### src/rtl/ppi_icb_arbiter_pkg.sv
// Shared types and constants for the PPI ICB two-master arbiter.
// Holds the master ID encoding, the round-robin reset value and the FIFO pointer-width helper.
package ppi_icb_arbiter_pkg;

  localparam int   ID_W   = 1;
  localparam int   AW_DEF = 32;
  localparam int   DW_DEF = 32;

  typedef enum logic [ID_W-1:0] {
    MST_M0 = 1'b0,
    MST_M1 = 1'b1
  } mst_e;

  // rr_last resets to m1 so that m0 wins the first contested grant.
  localparam mst_e RR_RST = MST_M1;

  function automatic int ptr_w(input int depth);
    return (depth > 1) ? $clog2(depth) : 1;
  endfunction

endpackage

### src/rtl/ppi_icb_arbiter_if.sv
// ICB command/response bundle shared by the masters and the PPI-side port.
// With PPI_ARB_LOCK_EN defined, the command channel also carries a lock bit.
interface ppi_icb_arbiter_if #(
  parameter int AW = 32,
  parameter int DW = 32
);
  logic            cmd_valid;
  logic            cmd_ready;
  logic [AW-1:0]   cmd_addr;
  logic            cmd_read;
  logic [DW-1:0]   cmd_wdata;
  logic [DW/8-1:0] cmd_wmask;
`ifdef PPI_ARB_LOCK_EN
  logic            cmd_lock;
`endif
  logic            rsp_valid;
  logic            rsp_ready;
  logic            rsp_err;
  logic [DW-1:0]   rsp_rdata;

`ifdef PPI_ARB_LOCK_EN
  modport master (
    output cmd_valid, cmd_addr, cmd_read, cmd_wdata, cmd_wmask, cmd_lock, rsp_ready,
    input  cmd_ready, rsp_valid, rsp_err, rsp_rdata
  );
  modport slave (
    input  cmd_valid, cmd_addr, cmd_read, cmd_wdata, cmd_wmask, cmd_lock, rsp_ready,
    output cmd_ready, rsp_valid, rsp_err, rsp_rdata
  );
`else
  modport master (
    output cmd_valid, cmd_addr, cmd_read, cmd_wdata, cmd_wmask, rsp_ready,
    input  cmd_ready, rsp_valid, rsp_err, rsp_rdata
  );
  modport slave (
    input  cmd_valid, cmd_addr, cmd_read, cmd_wdata, cmd_wmask, rsp_ready,
    output cmd_ready, rsp_valid, rsp_err, rsp_rdata
  );
`endif

endinterface

### src/rtl/ppi_icb_arbiter_id_fifo.sv
// In-order FIFO of master IDs for commands issued but not yet answered.
// Push while full and pop while empty are ignored.
module ppi_arb_id_fifo
  import ppi_icb_arbiter_pkg::*;
#(
  parameter int DEPTH = 2
) (
  input  logic clk,
  input  logic rst,
  input  logic push_i,
  input  logic pop_i,
  input  mst_e din_i,
  output mst_e dout_o,
  output logic full_o,
  output logic empty_o
);

  localparam int PW = ptr_w(DEPTH);
  localparam int CW = $clog2(DEPTH + 1);

  logic [PW-1:0] wr_q, wr_d, rd_q, rd_d;
  logic [CW-1:0] cnt_q, cnt_d;
  mst_e          mem_q [2**PW];
  logic          do_push, do_pop;

  function automatic logic [PW-1:0] next_ptr(input logic [PW-1:0] p);
    return (p == PW'(DEPTH - 1)) ? '0 : p + PW'(1);
  endfunction

  assign full_o  = (cnt_q == CW'(DEPTH));
  assign empty_o = (cnt_q == '0);
  assign dout_o  = mem_q[rd_q];
  assign do_push = push_i & ~full_o;
  assign do_pop  = pop_i & ~empty_o;

  always_comb begin
    wr_d  = do_push ? next_ptr(wr_q) : wr_q;
    rd_d  = do_pop  ? next_ptr(rd_q) : rd_q;
    cnt_d = cnt_q;
    if (do_push && !do_pop)      cnt_d = cnt_q + CW'(1);
    else if (do_pop && !do_push) cnt_d = cnt_q - CW'(1);
  end

  always_ff @(posedge clk or negedge rst) begin
    if (!rst) begin
      wr_q  <= '0;
      rd_q  <= '0;
      cnt_q <= '0;
    end else begin
      wr_q  <= wr_d;
      rd_q  <= rd_d;
      cnt_q <= cnt_d;
    end
  end

  // Storage carries no reset: entries are only read while counted valid.
  always_ff @(posedge clk) begin
    if (do_push) mem_q[wr_q] <= din_i;
  end

endmodule

### src/rtl/ppi_icb_arbiter.sv
// Two-master round-robin ICB arbiter in front of the PPI slave port, with in-order response routing.
// Optional PPI_ARB_LOCK_EN adds per-master cmd_lock that pins the grant across a locked sequence.
module ppi_icb_arbiter
  import ppi_icb_arbiter_pkg::*;
#(
  parameter int AW      = AW_DEF,
  parameter int DW      = DW_DEF,
  parameter int OUTS_DP = 2
) (
  input  logic               clk,
  input  logic               rst,
  ppi_icb_arbiter_if.slave   m0_icb,
  ppi_icb_arbiter_if.slave   m1_icb,
  ppi_icb_arbiter_if.master  o_icb,
  output logic               spurious_rsp
);

  mst_e          rr_last_q, rr_last_d;
  logic          hold_q, hold_d;
  mst_e          hold_mst_q, hold_mst_d;
  logic          spur_q, spur_d;
  mst_e          sel, head;
  logic          sel_valid, fifo_full, fifo_empty;
  logic          cmd_hs, rsp_pop;
  logic [AW-1:0] sel_addr;
  logic [DW-1:0] sel_wdata;
`ifdef PPI_ARB_LOCK_EN
  logic          locked_q, locked_d;
  mst_e          lock_mst_q, lock_mst_d;
  logic          sel_lock;
`endif

  // Grant priority: lock owner, then held master, then round-robin.
  always_comb begin
    if (rr_last_q == MST_M0) sel = m1_icb.cmd_valid ? MST_M1 : MST_M0;
    else                     sel = m0_icb.cmd_valid ? MST_M0 : MST_M1;
    if (hold_q) sel = hold_mst_q;
`ifdef PPI_ARB_LOCK_EN
    if (locked_q) sel = lock_mst_q;
`endif
  end

  assign sel_valid = (sel == MST_M1) ? m1_icb.cmd_valid : m0_icb.cmd_valid;
  assign sel_addr  = (sel == MST_M1) ? m1_icb.cmd_addr  : m0_icb.cmd_addr;
  assign sel_wdata = (sel == MST_M1) ? m1_icb.cmd_wdata : m0_icb.cmd_wdata;

  assign o_icb.cmd_valid = sel_valid & ~fifo_full;
  assign o_icb.cmd_addr  = sel_addr;
  assign o_icb.cmd_wdata = sel_wdata;
  assign o_icb.cmd_read  = (sel == MST_M1) ? m1_icb.cmd_read  : m0_icb.cmd_read;
  assign o_icb.cmd_wmask = (sel == MST_M1) ? m1_icb.cmd_wmask : m0_icb.cmd_wmask;
`ifdef PPI_ARB_LOCK_EN
  assign o_icb.cmd_lock  = (sel == MST_M1) ? m1_icb.cmd_lock  : m0_icb.cmd_lock;
  assign sel_lock        = o_icb.cmd_lock;
`endif

  assign m0_icb.cmd_ready = (sel == MST_M0) & o_icb.cmd_ready & ~fifo_full;
  assign m1_icb.cmd_ready = (sel == MST_M1) & o_icb.cmd_ready & ~fifo_full;
  assign cmd_hs           = o_icb.cmd_valid & o_icb.cmd_ready;

  // With nothing outstanding, ready follows valid so a stray response drains in one cycle.
  assign o_icb.rsp_ready = fifo_empty ? o_icb.rsp_valid
                                      : ((head == MST_M1) ? m1_icb.rsp_ready : m0_icb.rsp_ready);
  assign rsp_pop         = o_icb.rsp_valid & o_icb.rsp_ready & ~fifo_empty;

  assign m0_icb.rsp_valid = o_icb.rsp_valid & ~fifo_empty & (head == MST_M0);
  assign m1_icb.rsp_valid = o_icb.rsp_valid & ~fifo_empty & (head == MST_M1);
  assign m0_icb.rsp_err   = (~fifo_empty && head == MST_M0) ? o_icb.rsp_err   : 1'b0;
  assign m1_icb.rsp_err   = (~fifo_empty && head == MST_M1) ? o_icb.rsp_err   : 1'b0;
  assign m0_icb.rsp_rdata = (~fifo_empty && head == MST_M0) ? o_icb.rsp_rdata : '0;
  assign m1_icb.rsp_rdata = (~fifo_empty && head == MST_M1) ? o_icb.rsp_rdata : '0;

  assign spurious_rsp = spur_q;

  always_comb begin
    rr_last_d  = rr_last_q;
    hold_d     = hold_q;
    hold_mst_d = hold_mst_q;
    spur_d     = spur_q | (o_icb.rsp_valid & fifo_empty);
`ifdef PPI_ARB_LOCK_EN
    locked_d   = locked_q;
    lock_mst_d = lock_mst_q;
    if (cmd_hs) begin
      locked_d   = sel_lock;
      lock_mst_d = sel;
      if (!locked_q) rr_last_d = sel;
    end
`else
    if (cmd_hs) rr_last_d = sel;
`endif
    if (cmd_hs) begin
      hold_d = 1'b0;
    end else if (o_icb.cmd_valid && !o_icb.cmd_ready) begin
      hold_d     = 1'b1;
      hold_mst_d = sel;
    end
  end

  always_ff @(posedge clk or negedge rst) begin
    if (!rst) begin
      rr_last_q  <= RR_RST;
      hold_q     <= 1'b0;
      hold_mst_q <= MST_M0;
      spur_q     <= 1'b0;
`ifdef PPI_ARB_LOCK_EN
      locked_q   <= 1'b0;
      lock_mst_q <= MST_M0;
`endif
    end else begin
      rr_last_q  <= rr_last_d;
      hold_q     <= hold_d;
      hold_mst_q <= hold_mst_d;
      spur_q     <= spur_d;
`ifdef PPI_ARB_LOCK_EN
      locked_q   <= locked_d;
      lock_mst_q <= lock_mst_d;
`endif
    end
  end

  ppi_arb_id_fifo #(.DEPTH(OUTS_DP)) u_id_fifo (
    .clk     (clk),
    .rst     (rst),
    .push_i  (cmd_hs),
    .pop_i   (rsp_pop),
    .din_i   (sel),
    .dout_o  (head),
    .full_o  (fifo_full),
    .empty_o (fifo_empty)
  );

endmodule

### src/flat_wrapper.sv
// flat-port wrapper written by rule: the top's interface ports become plain ports
module ppi_icb_arbiter_flat import ppi_icb_arbiter_pkg::*;
#(
  parameter int AW      = AW_DEF,
  parameter int DW      = DW_DEF,
  parameter int OUTS_DP = 2
)
  (clk, rst, spurious_rsp, m0_icb_cmd_valid, m0_icb_cmd_addr, m0_icb_cmd_read, m0_icb_cmd_wdata, m0_icb_cmd_wmask, m0_icb_rsp_ready, m0_icb_cmd_ready, m0_icb_rsp_valid, m0_icb_rsp_err, m0_icb_rsp_rdata, m1_icb_cmd_valid, m1_icb_cmd_addr, m1_icb_cmd_read, m1_icb_cmd_wdata, m1_icb_cmd_wmask, m1_icb_rsp_ready, m1_icb_cmd_ready, m1_icb_rsp_valid, m1_icb_rsp_err, m1_icb_rsp_rdata, o_icb_cmd_valid, o_icb_cmd_addr, o_icb_cmd_read, o_icb_cmd_wdata, o_icb_cmd_wmask, o_icb_rsp_ready, o_icb_cmd_ready, o_icb_rsp_valid, o_icb_rsp_err, o_icb_rsp_rdata);
  ppi_icb_arbiter_if #(.AW(AW), .DW(DW)) m0_icb_i ();
  ppi_icb_arbiter_if #(.AW(AW), .DW(DW)) m1_icb_i ();
  ppi_icb_arbiter_if #(.AW(AW), .DW(DW)) o_icb_i ();
  input  logic clk;
  input  logic rst;
  output logic spurious_rsp;
  input wire logic [$bits(m0_icb_i.cmd_valid)-1:0] m0_icb_cmd_valid;
  input wire logic [$bits(m0_icb_i.cmd_addr)-1:0] m0_icb_cmd_addr;
  input wire logic [$bits(m0_icb_i.cmd_read)-1:0] m0_icb_cmd_read;
  input wire logic [$bits(m0_icb_i.cmd_wdata)-1:0] m0_icb_cmd_wdata;
  input wire logic [$bits(m0_icb_i.cmd_wmask)-1:0] m0_icb_cmd_wmask;
  input wire logic [$bits(m0_icb_i.rsp_ready)-1:0] m0_icb_rsp_ready;
  output wire logic [$bits(m0_icb_i.cmd_ready)-1:0] m0_icb_cmd_ready;
  output wire logic [$bits(m0_icb_i.rsp_valid)-1:0] m0_icb_rsp_valid;
  output wire logic [$bits(m0_icb_i.rsp_err)-1:0] m0_icb_rsp_err;
  output wire logic [$bits(m0_icb_i.rsp_rdata)-1:0] m0_icb_rsp_rdata;
  input wire logic [$bits(m1_icb_i.cmd_valid)-1:0] m1_icb_cmd_valid;
  input wire logic [$bits(m1_icb_i.cmd_addr)-1:0] m1_icb_cmd_addr;
  input wire logic [$bits(m1_icb_i.cmd_read)-1:0] m1_icb_cmd_read;
  input wire logic [$bits(m1_icb_i.cmd_wdata)-1:0] m1_icb_cmd_wdata;
  input wire logic [$bits(m1_icb_i.cmd_wmask)-1:0] m1_icb_cmd_wmask;
  input wire logic [$bits(m1_icb_i.rsp_ready)-1:0] m1_icb_rsp_ready;
  output wire logic [$bits(m1_icb_i.cmd_ready)-1:0] m1_icb_cmd_ready;
  output wire logic [$bits(m1_icb_i.rsp_valid)-1:0] m1_icb_rsp_valid;
  output wire logic [$bits(m1_icb_i.rsp_err)-1:0] m1_icb_rsp_err;
  output wire logic [$bits(m1_icb_i.rsp_rdata)-1:0] m1_icb_rsp_rdata;
  output wire logic [$bits(o_icb_i.cmd_valid)-1:0] o_icb_cmd_valid;
  output wire logic [$bits(o_icb_i.cmd_addr)-1:0] o_icb_cmd_addr;
  output wire logic [$bits(o_icb_i.cmd_read)-1:0] o_icb_cmd_read;
  output wire logic [$bits(o_icb_i.cmd_wdata)-1:0] o_icb_cmd_wdata;
  output wire logic [$bits(o_icb_i.cmd_wmask)-1:0] o_icb_cmd_wmask;
  output wire logic [$bits(o_icb_i.rsp_ready)-1:0] o_icb_rsp_ready;
  input wire logic [$bits(o_icb_i.cmd_ready)-1:0] o_icb_cmd_ready;
  input wire logic [$bits(o_icb_i.rsp_valid)-1:0] o_icb_rsp_valid;
  input wire logic [$bits(o_icb_i.rsp_err)-1:0] o_icb_rsp_err;
  input wire logic [$bits(o_icb_i.rsp_rdata)-1:0] o_icb_rsp_rdata;
  assign m0_icb_i.cmd_valid = m0_icb_cmd_valid;
  assign m0_icb_i.cmd_addr = m0_icb_cmd_addr;
  assign m0_icb_i.cmd_read = m0_icb_cmd_read;
  assign m0_icb_i.cmd_wdata = m0_icb_cmd_wdata;
  assign m0_icb_i.cmd_wmask = m0_icb_cmd_wmask;
  assign m0_icb_i.rsp_ready = m0_icb_rsp_ready;
  assign m0_icb_cmd_ready = m0_icb_i.cmd_ready;
  assign m0_icb_rsp_valid = m0_icb_i.rsp_valid;
  assign m0_icb_rsp_err = m0_icb_i.rsp_err;
  assign m0_icb_rsp_rdata = m0_icb_i.rsp_rdata;
  assign m1_icb_i.cmd_valid = m1_icb_cmd_valid;
  assign m1_icb_i.cmd_addr = m1_icb_cmd_addr;
  assign m1_icb_i.cmd_read = m1_icb_cmd_read;
  assign m1_icb_i.cmd_wdata = m1_icb_cmd_wdata;
  assign m1_icb_i.cmd_wmask = m1_icb_cmd_wmask;
  assign m1_icb_i.rsp_ready = m1_icb_rsp_ready;
  assign m1_icb_cmd_ready = m1_icb_i.cmd_ready;
  assign m1_icb_rsp_valid = m1_icb_i.rsp_valid;
  assign m1_icb_rsp_err = m1_icb_i.rsp_err;
  assign m1_icb_rsp_rdata = m1_icb_i.rsp_rdata;
  assign o_icb_cmd_valid = o_icb_i.cmd_valid;
  assign o_icb_cmd_addr = o_icb_i.cmd_addr;
  assign o_icb_cmd_read = o_icb_i.cmd_read;
  assign o_icb_cmd_wdata = o_icb_i.cmd_wdata;
  assign o_icb_cmd_wmask = o_icb_i.cmd_wmask;
  assign o_icb_rsp_ready = o_icb_i.rsp_ready;
  assign o_icb_i.cmd_ready = o_icb_cmd_ready;
  assign o_icb_i.rsp_valid = o_icb_rsp_valid;
  assign o_icb_i.rsp_err = o_icb_rsp_err;
  assign o_icb_i.rsp_rdata = o_icb_rsp_rdata;
  ppi_icb_arbiter #(.AW(AW), .DW(DW), .OUTS_DP(OUTS_DP)) u_core (.clk(clk), .rst(rst), .m0_icb(m0_icb_i), .m1_icb(m1_icb_i), .o_icb(o_icb_i), .spurious_rsp(spurious_rsp));
endmodule
### config.mk
export PLATFORM = asap7
export DESIGN_NAME = ppi_icb_arbiter_flat
export DESIGN_NICKNAME = d
export VERILOG_FILES = /design/src/rtl/ppi_icb_arbiter_pkg.sv /design/src/rtl/ppi_icb_arbiter_if.sv /design/src/rtl/ppi_icb_arbiter_id_fifo.sv /design/src/rtl/ppi_icb_arbiter.sv /design/src/flat_wrapper.sv
export SDC_FILE = /design/constraint.sdc
export NUM_CORES = 1
export LEC_CHECK = 0
export BUFFER_PORTS_ARGS = -buffer_cell BUFx2_ASAP7_75t_R
export CORE_ASPECT_RATIO = 1.75
export CORE_MARGIN = 1
export CORE_UTILIZATION = 31
export CORNER = TC
export CTS_CLUSTER_DIAMETER = 25
export CTS_CLUSTER_SIZE = 14
export DETAILED_ROUTE_END_ITERATION = 6
export PLACE_DENSITY = 0.85
export SLEW_MARGIN = 10
export SYNTH_ARGS = -nofsm -noshare
export SYNTH_HDL_FRONTEND = slang
export SYNTH_SLANG_ARGS = --single-unit
### constraint.sdc
# times in ps, capacitances in fF
create_clock -name clk -period 360 [get_ports clk]
set_input_delay 108 -clock clk [delete_from_list [all_inputs] [get_ports clk]]
set_output_delay 108 -clock clk [all_outputs]
set_load 3 [all_outputs]
Yosys cells after proc, flatten, opt, wreduce, memory -nomap -nowiden
Memories as Yosys holds them, arrays and structs flattened.
Cells that the tools add are included.
W data, S select, Z words.
{"block": "word_totals", "ff_bits": 8, "ram_bits": 2, "in_bits": 179, "output_inout_bits": 142, "n_memories": 1}
{"block": "op_classes", "addsub": 4, "eq_ne": 1, "n_mux": 23, "bitwise_logic": 20, "n_reduce_logical": 12}
{"name": "u_core.u_id_fifo.mem_q", "depth": 2, "word_bits": 1, "read_ports": 1, "rd_ports_with_merged_regs": 0, "write_ports": 1, "line": "ppi_icb_arbiter_id_fifo.sv:23", "rtl": "mst_e mem_q [2**PW];"}
{"op": "$mux W32", "count": 4}
{"op": "$mux W1", "count": 16}
{"op": "$and A1 B1 Y1", "count": 14}
{"op": "$logic_and A1 B1 Y1", "count": 5}
{"op": "$not A1 Y1", "count": 5}
{"op": "$mux W2", "count": 2}
{"op": "$mux W4", "count": 1}
{"op": "$reduce_bool A2 Y1", "count": 2}
{"op": "$logic_not A1 Y1", "count": 3}
{"op": "$add A1 B1 Y1 const B", "count": 2}
{"op": "$add A2 B1 Y2 const B", "count": 1}
{"op": "$eq A2 B2 Y1 const B", "count": 1}
{"op": "$logic_not A2 Y1", "count": 1}
{"op": "$reduce_and A2 Y1", "count": 1}
{"op": "$sub A2 B1 Y2 const B", "count": 1}
{"op": "$or A1 B1 Y1", "count": 1}

Depth between registers and ports, before layout
Gate-level depths: netlist (run 1).
{"block": "depth", "ltp_word": 11, "depth_mapped": 6}

Hierarchy
A second synthesis (run 1) with hierarchy kept.
{"block": "hier_totals", "hier_cells": 306, "hier_area_um2": 29.247}
{"module": "ppi_icb_arbiter", "instances": 1, "cells_per_inst": 270, "area_each_um2": 24.349}
{"module": "ppi_arb_id_fifo", "instances": 1, "cells_per_inst": 36, "area_each_um2": 4.899}

Worst setup path before layout (run 1)
No wires, ideal clock.
{"block": "synth_path", "path_type": "input -> output", "start": "in m1_icb_cmd_valid", "end": "out o_icb_cmd_addr[0]", "arrival_ps": 269.8, "required_ps": 252.0, "setup_slack_ps": -17.8, "path_stages": 6, "cell_sequence": "NAND2x1 > OA211x2 > AOI21x1 > BUFx6f > AND2x2 > AO21x2"}
{"block": "synth_between", "elab_chain_cells": 4}
{"element": "start, declared", "line": "flat_wrapper.sv:25", "rtl": "input wire logic [$bits(m1_icb_i.cmd_valid)-1:0] m1_icb_cmd_valid;"}
{"element": "$mux W1 (2 in series)", "line": "ppi_icb_arbiter.sv:35", "rtl": "if (rr_last_q == MST_M0) sel = m1_icb.cmd_valid ? MST_M1 : MST_M0;"}
{"element": "$mux W1", "line": "ppi_icb_arbiter.sv:37", "rtl": "if (hold_q) sel = hold_mst_q;"}
{"element": "$mux W32", "line": "ppi_icb_arbiter.sv:44", "rtl": "assign sel_addr = (sel == MST_M1) ? m1_icb.cmd_addr : m0_icb.cmd_addr;"}
{"element": "end, declared", "line": "flat_wrapper.sv:36", "rtl": "output wire logic [$bits(o_icb_i.cmd_addr)-1:0] o_icb_cmd_addr;"}
No other way between the ends.

Worst setup path after layout (run 1)
{"block": "layout_path", "start": "in m1_icb_cmd_valid", "end": "out o_icb_cmd_addr[24]"}
The elaborated chain is that of the path after synthesis.

==> results.md, run 1 <==
* Outcome: complete, but fails checks
* Failing checks: setup timing
* Max_cap viols at 0
* Setup crit end kind: output port
* Worst-margin pin slew at just over 60 ps
* R2R Path End: u_core.u_id_fifo.cnt_q[1]$_DFFE_PN0P_
* Ys async rst share at between 80% and 90%
* TritonCTS Buffers at 3
* DRC at 0
* VDD IR max at around 0.0053 V
* Fmax at roughly 2400 MHz
* Clock Path Buffers at 2
* Final nets at approximately 830
* RSZ-0062 raised after global routing: true
* CTS tree: done
* Hold Path Class: input port to asynchronous set/reset pin
* Netlist cell types at 27
* Wirelength per Cell at ~2.6 um
* Max Slew Vio Count at 0
* Area of the core at approximately 100 um^2
* Delay-heaviest family, CP: buffers and inverters
* Netlist Area Pre-Place at around 31 um^2
* Total Power at roughly 0.0019 W
* Clock slew at reported path FFs at roughly 16 ps
* Die H at approximately 15 um
* Vias in the first global route at roughly 4.6k
* CP startpoint kind: input port
* CP arrival at 304 ps
* R2r startpoint: u_core.hold_q$_DFFE_PN0P_
* Power per Cell Area at between 20000 and 30000 nW/um^2
* Vias per inst at 6.413
* Largest net degree at the start of global routing at 20
* Most used cell, CP: BUFx6f
* Min Clock Period, post-route at 412.4 ps
* Gate Count Post-Synth at about 300
* Initial core utilization at a little under a third
* Non-Filler Instances at 750
* Ant. Diodes at 0
* First-pass GRT wire length at roughly 2600 um
* Row cnt at 48
* Number of fill cells at 387
* YS warnings at 1
* Boundary pin count at between 300 and 400
* Clock Tree Root: BUFx4
* GRT busiest layer: M3
* GRT Util Overall at 14.70%
* Area Growth Syn to Fin at 137.3%
* Crit-path slowest cell: OA211x2
* Routed WL at 1960 um
* First-pass iteration count of the detailed router at 4
* Worst-Skew Late Latency at between 40 and 50 ps
* CP bufs+invs at 4
* # port buffers at between 300 and 400
* Hold Violations, Final at 0
* R2R Setup Slk at between 90 and 100 ps
* GR Overflow Total at 0
* Yosys reg bits at 10
* Full die area at ~140 um^2
* CP required at between 200 and 300 ps
* Final worst setup slack at -52.35 ps
* Seq/Total Area, Yosys at around an eighth
* Chip width at approximately 9.5 um
* 1st-iter DRT viols at 88
* Routability cong. at ~0.62
* DP Wirelength at 1304 um
* M2 usage at between 20% and 30%
* CTS Sinks at 10
* Cells after DPL at approximately 720
* Max incr delay on CP at a little over 40 ps
* Syn Area/Cell at slightly above 0.1 um^2
* Routing usage on M4 at 10.78%
* Htree depth at 1
* CTS Hold Bufs at 0
* Via count at 4810
* Crit path kind: input port to output port
* GR Util M3 at 30.84%
* Post-detailed-route count of antenna-violating nets at 0
* P_leak at roughly 80 nW
* Share of cells above drive strength 1 at approximately 87%
* FF-to-FF path depth at 6
* Relative slew slack at around four fifths
* Period utilization at 114.5%
* Most used DFF post-synth: DFFASRHQNx1
* Cell Chain, Critical Path: BUFx12f -> NAND2x1 -> OA211x2 -> AOI21x1 -> BUFx6f -> BUFx16f -> AND2x2 -> AO21x2 -> BUFx6f
* Worst clock skew at roughly 1.9 ps
* Final setup violating endpoints at around 130
* Crit Path Max Fanout at 18
[layout make-up]
type	instances	area (um^2)	area share, %
repair buffers	364	38.33	52.39
inverters	10	0.4520	0.6178
flip-flops and latches	10	3.616	4.942
multi-input cells	258	27.19	37.17
well taps	96	2.799	3.826
clock buffers	4	0.4228	0.5779
tie cells	8	0.3499	0.4783
[routing by layer]
layer	routed length, um	part of all wire, %
M7	0	0
M2	521	27
M3	918	47
M4	411	21
M6	0	0
M5	108	5.5
[synth_stat cells (all sizes together), types with 2 or more instances]
cell         n  area, um^2
AND3        35       3.062
NAND2        9      0.7873
OA211        6      0.6998
OAI21        2      0.2333
AOI21        3      0.3499
INV         10      0.4520
DFFHQN       2      0.5832
OA21         4      0.4082
NOR2         2      0.1750
BUF         26       2.420
OR3          2      0.1750
DFFASRHQN    8       3.033
XNOR2        3      0.4811
AO21        74       7.465
AND2       108       9.506
[cell usage in the layout, fill, tap and decap left out, drive strengths merged, types with 4 or more instances in the layout]
cell type / instances
DFFASRHQN: 8
AND2: 108
OA21: 4
OA211: 10
AO21: 74
NAND2: 9
TIEHI: 8
AND3: 35
INV: 10
BUF: 368
[per-stage QoR]
step / setup slack [ps] / hold WS (ps) / util [%] / area [um^2] / TNS [ps]
after detailed placement: -55.81 / 56.09 / 58.42 / 56.83 / -3544
after CTS: -49.56 / 55.77 / 71.24 / 69.30 / -3221
final: -52.35 / 55.12 / 75.21 / 73.16 / -4195
after global placement: -54.49 / 55.65 / 58.42 / 56.83 / -3427
after floorplan: -17.82 / 53.50 / - / 31.29 / -1213
after global routing: -57.55 / 55.57 / 75.21 / 73.16 / -4888
[flip-flops by register name, summed over array words and instances, names as in the netlist]
| name | count |
|---|---|
| u_core.u_id_fifo.cnt_q | 2 |
| u_core.u_id_fifo.mem_q | 2 |
| u_core.hold_mst_q | 1 |
| u_core.hold_q | 1 |
| u_core.rr_last_q | 1 |
| u_core.spurious_rsp | 1 |
| u_core.u_id_fifo.rd_q | 1 |
| u_core.u_id_fifo.wr_q | 1 |
[logic make-up (layout without fill, tap and decap cells)]
family | Yosys count | in the layout | share of synthesized area (%)
and+or+nand+nor | 158 | 158 | 45.25
AOI/OAI and AO/OA | 93 | 97 | 32.01
buffers and inverters | 36 | 378 | 9.314
DFF | 10 | 10 | 11.73
xor gates and xnor gates | 3 | 3 | 1.560
other | 1 | 8 | 0.1418
[what timing repair did]
item | in CTS | in global routing
setup buffers | 10 | 4
pin swaps | 40 | 60
cloned | 13 | 4
endpoints found under the setup margin | 134 | 141
gates resized for setup | 259 | 68
[where the power goes]
| group | leakage, nW | total, W | internal [W] | switching, W |
|---|---|---|---|---|
| clock network | 0.495 | 0.0000321 | 0.0000200 | 0.0000121 |
| logic | 77.4 | 0.00177 | 0.00102 | 0.000746 |
| registers | 1.95 | 0.0000719 | 0.0000571 | 0.0000148 |
| total | 79.8 | 0.00187 | 0.00110 | 0.000773 |
[worst max path at each step]
stage,to,depth (start not counted),from
floorplan,o_icb_cmd_addr[0],6,m1_icb_cmd_valid
global placement,o_icb_cmd_addr[0],8,m1_icb_cmd_valid
detailed placement,o_icb_cmd_addr[0],8,m1_icb_cmd_valid
CTS,o_icb_cmd_addr[0],9,m1_icb_cmd_valid
global route,o_icb_cmd_addr[28],8,u_core.rr_last_q$_DFFE_PN1P_
finish,o_icb_cmd_addr[24],9,m1_icb_cmd_valid
No activity file was read; power rests on OpenSTA's default activity.
==> run 2, diff against run 1 <==
--- a/config.mk
+++ b/config.mk
@@ -13,7 +13,7 @@
 export CTS_CLUSTER_DIAMETER = 25
 export CTS_CLUSTER_SIZE = 14
 export DETAILED_ROUTE_END_ITERATION = 6
-export PLACE_DENSITY = 0.85
+export PLACE_DENSITY = 0.8
 export SLEW_MARGIN = 10
 export SYNTH_ARGS = -nofsm -noshare
 export SYNTH_HDL_FRONTEND = slang
==> results.md, run 2 (synthesized netlist as in run 1, its figures left out) <==
* Outcome: complete, but fails checks
* Failing checks: setup timing
* Relative slew slack at 80.98% (about the same)
* Routability cong. at 0.6171 (-0.60%)
* Via count at 4784 (-0.54%)
* Min Clock Period, post-route at 413.0 ps (+0.6024 ps)
* Vias in the first global route at 4485 (-2.4%)
* Hold Violations, Final at 0 (unchanged)
* Full die area at 144.9 um^2 (unchanged)
* Final nets at 830 (-0.48%)
* Initial core utilization at 31.70% (unchanged)
* Fmax at 2422 MHz (-0.15%)
* CTS tree: done
* Routed WL at 1946 um (-0.71%)
* CP required at 252 ps (about the same)
* M4 wire length at 445 um (+8.3%)
* Area after DPL at 56.72 um^2 (-0.21%)
* Max Slew Vio Count at 0 (unchanged)
* Number of fill cells at 395 (+2.1%)
* Die H at 15.19 um (unchanged)
* R2R Path End: u_core.u_id_fifo.cnt_q[1]$_DFFE_PN0P_
* GR Overflow Total at 0 (unchanged)
* Period utilization at 114.7% (+0.17 points)
* Register area at 3.616 um^2 (unchanged)
* Htree depth at 1 (unchanged)
* Ant. Diodes at 0 (unchanged)
* Vias per inst at 6.413 (about the same)
* Clock Path Buffers at 2 (unchanged)
* R2r startpoint: u_core.hold_mst_q$_DFFE_PN0P_
* Commonest non-fill, non-tap cells in the layout: BUFx2 (197), BUFx6f (104), AND2x2 (87)
* Largest net degree at the start of global routing at 39 (+95%)
* M3 WL at 861 um (-6.2%)
* P_leak at 75.17 nW (-5.9%)
* TritonCTS Buffers at 3 (unchanged)
* Area Growth Syn to Fin at 128.8%
* Chip width at 9.539 um (unchanged)
* Clock slew at reported path FFs at 15 ps (about the same)
* Top Registers: u_core.u_id_fifo.cnt_q (2), u_core.u_id_fifo.mem_q (2)
* Hold Path Class: input port to asynchronous set/reset pin
* Share of cells above drive strength 1 at 87.23% (about the same)
* Boundary pin count at 321 (unchanged)
* Power per Cell Area at 25270 nW/um^2 (-1.2%)
* Commonest non-fill, non-tap cell in the layout: BUFx2
* Final instance area at 70.57 um^2 (-3.5%)
* # port buffers at 320 (unchanged)
* Footprint of the multi-input gates at 26.26 um^2 (-3.4%)
* GRT Util Overall at 14.08% (-0.62 points)
* Crit Path Max Fanout at 10 (-8)
* Area of the core at 97.28 um^2 (unchanged)
* CP arrival at 305 ps (about the same)
* Max_cap viols at 0 (unchanged)
* Setup crit end kind: output port
* Worst-margin pin slew at 60.85 ps (+0.2205 ps)
* Final setup violating endpoints at 131 (-2.2%)
* Worst-Skew Late Latency at 48 ps (about the same)
* Worst clock skew at 1.505 ps (-0.3895 ps)
* Dpl ws at -50.29 ps (+5.519 ps)
* Row cnt at 48 (unchanged)
* Crit path kind: input port to output port
* WL M2 at 549 um (+5.4%)
* Wirelength per Cell at 2.609 um (-0.18%)
* VDD IR max at 0.005667 V (+7.7%)
* RSZ-0062 raised after global routing: true
* DP Wirelength at 1387 um (+6.4%)
* CTS Sinks at 10 (unchanged)
* Final worst setup slack at -52.95 ps (-0.6024 ps)
* CP startpoint kind: input port
* Post-detailed-route count of antenna-violating nets at 0 (unchanged)
* First-pass GRT wire length at 2498 um (-4.9%)
* R2R Setup Slk at 75 ps (-19 ps)
* 1st-iter DRT viols at 69 (-22%)
* Clock Tree Root: BUFx4
* DRC at 0 (unchanged)
* First-pass iteration count of the detailed router at 4 (unchanged)
* FF-to-FF path depth at 8 (+2)
-- run 2: changes by cell type in the layout (fill, tap and decap cells not counted), moves of 2 or more --
cell and change:
BUFx10 -2, BUFx3 -8, BUFx2 +19, AND2x2 +18
AND2x4 -18, BUFx6f -16, BUFx16f -4, BUFx12f +8
-- run 2: worst max-delay path, cell delays in order --
cell and delay, ps:
BUFx12f 13, NAND2x1 10, OA211x2 31, AOI21x1 15, BUFx6f 30, BUFx6f 25, AND2x2 20, AO21x2 26
BUFx6f 19
-- run 2: per-stage QoR --
step / util [%] / instances / hold slack [ps] / setup TNS [ps] / total power (W)
6_report: 72.54 / 746 / 58.03 / -4298 / 0.001784
4_1_cts: 65.36 / 735 / 56.81 / -3903 / 0.001517
3_5_place_dp: 58.30 / 715 / 57.04 / -3261 / 0.001241
5_1_grt: 72.54 / 746 / 56.76 / -4957 / 0.001827
2_1_floorplan: - / 308 / 53.50 / -1213 / 0.0009133
3_3_place_gp: 58.30 / 715 / 56.34 / -3210 / 0.001232
-- run 2: final cells by class --
class | instances | area share (%)
Clock buffer | 4 | 0.5992
Inverter | 10 | 0.6405
Multi-Input combinational cell | 258 | 37.21
Sequential cell | 10 | 5.124
Tap cell | 96 | 3.967
Tie cell | 8 | 0.4959
Timing Repair Buffer | 360 | 51.96
-- run 2: routing by layer --
metal / track usage [%] / share of wire (%)
M2: 25.48 / 28
M3: 27.83 / 44
M4: 12.36 / 23
M5: 3.378 / 4.6
M6: 0 / 0
M7: 0 / 0
-- run 2: where the power goes --
group	leakage, nW	switching (W)	internal [W]
clock network	0.495	0.0000118	0.0000200
logic	72.7	0.000731	0.000947
registers	1.95	0.0000160	0.0000571
-- run 2: what timing repair did --
action / in CTS / in global routing
cloned: 10 / 7
endpoints found under the setup margin: 132 / 141
resized for setup: 154 / 145
hold buffers: 0 / 0
pin swaps: 22 / 47
setup buffers: 6 / 4
-- run 2: worst max path at each step --
stage / from / endpoint
global route: u_core.rr_last_q$_DFFE_PN1P_ / o_icb_cmd_wdata[31]
detailed placement: m1_icb_cmd_valid / o_icb_cmd_wdata[12]
CTS: m1_icb_cmd_valid / o_icb_cmd_addr[20]
global placement: m1_icb_cmd_valid / o_icb_cmd_wdata[12]
finish: m1_icb_cmd_valid / o_icb_cmd_wdata[31]
floorplan: m1_icb_cmd_valid / o_icb_cmd_addr[0]
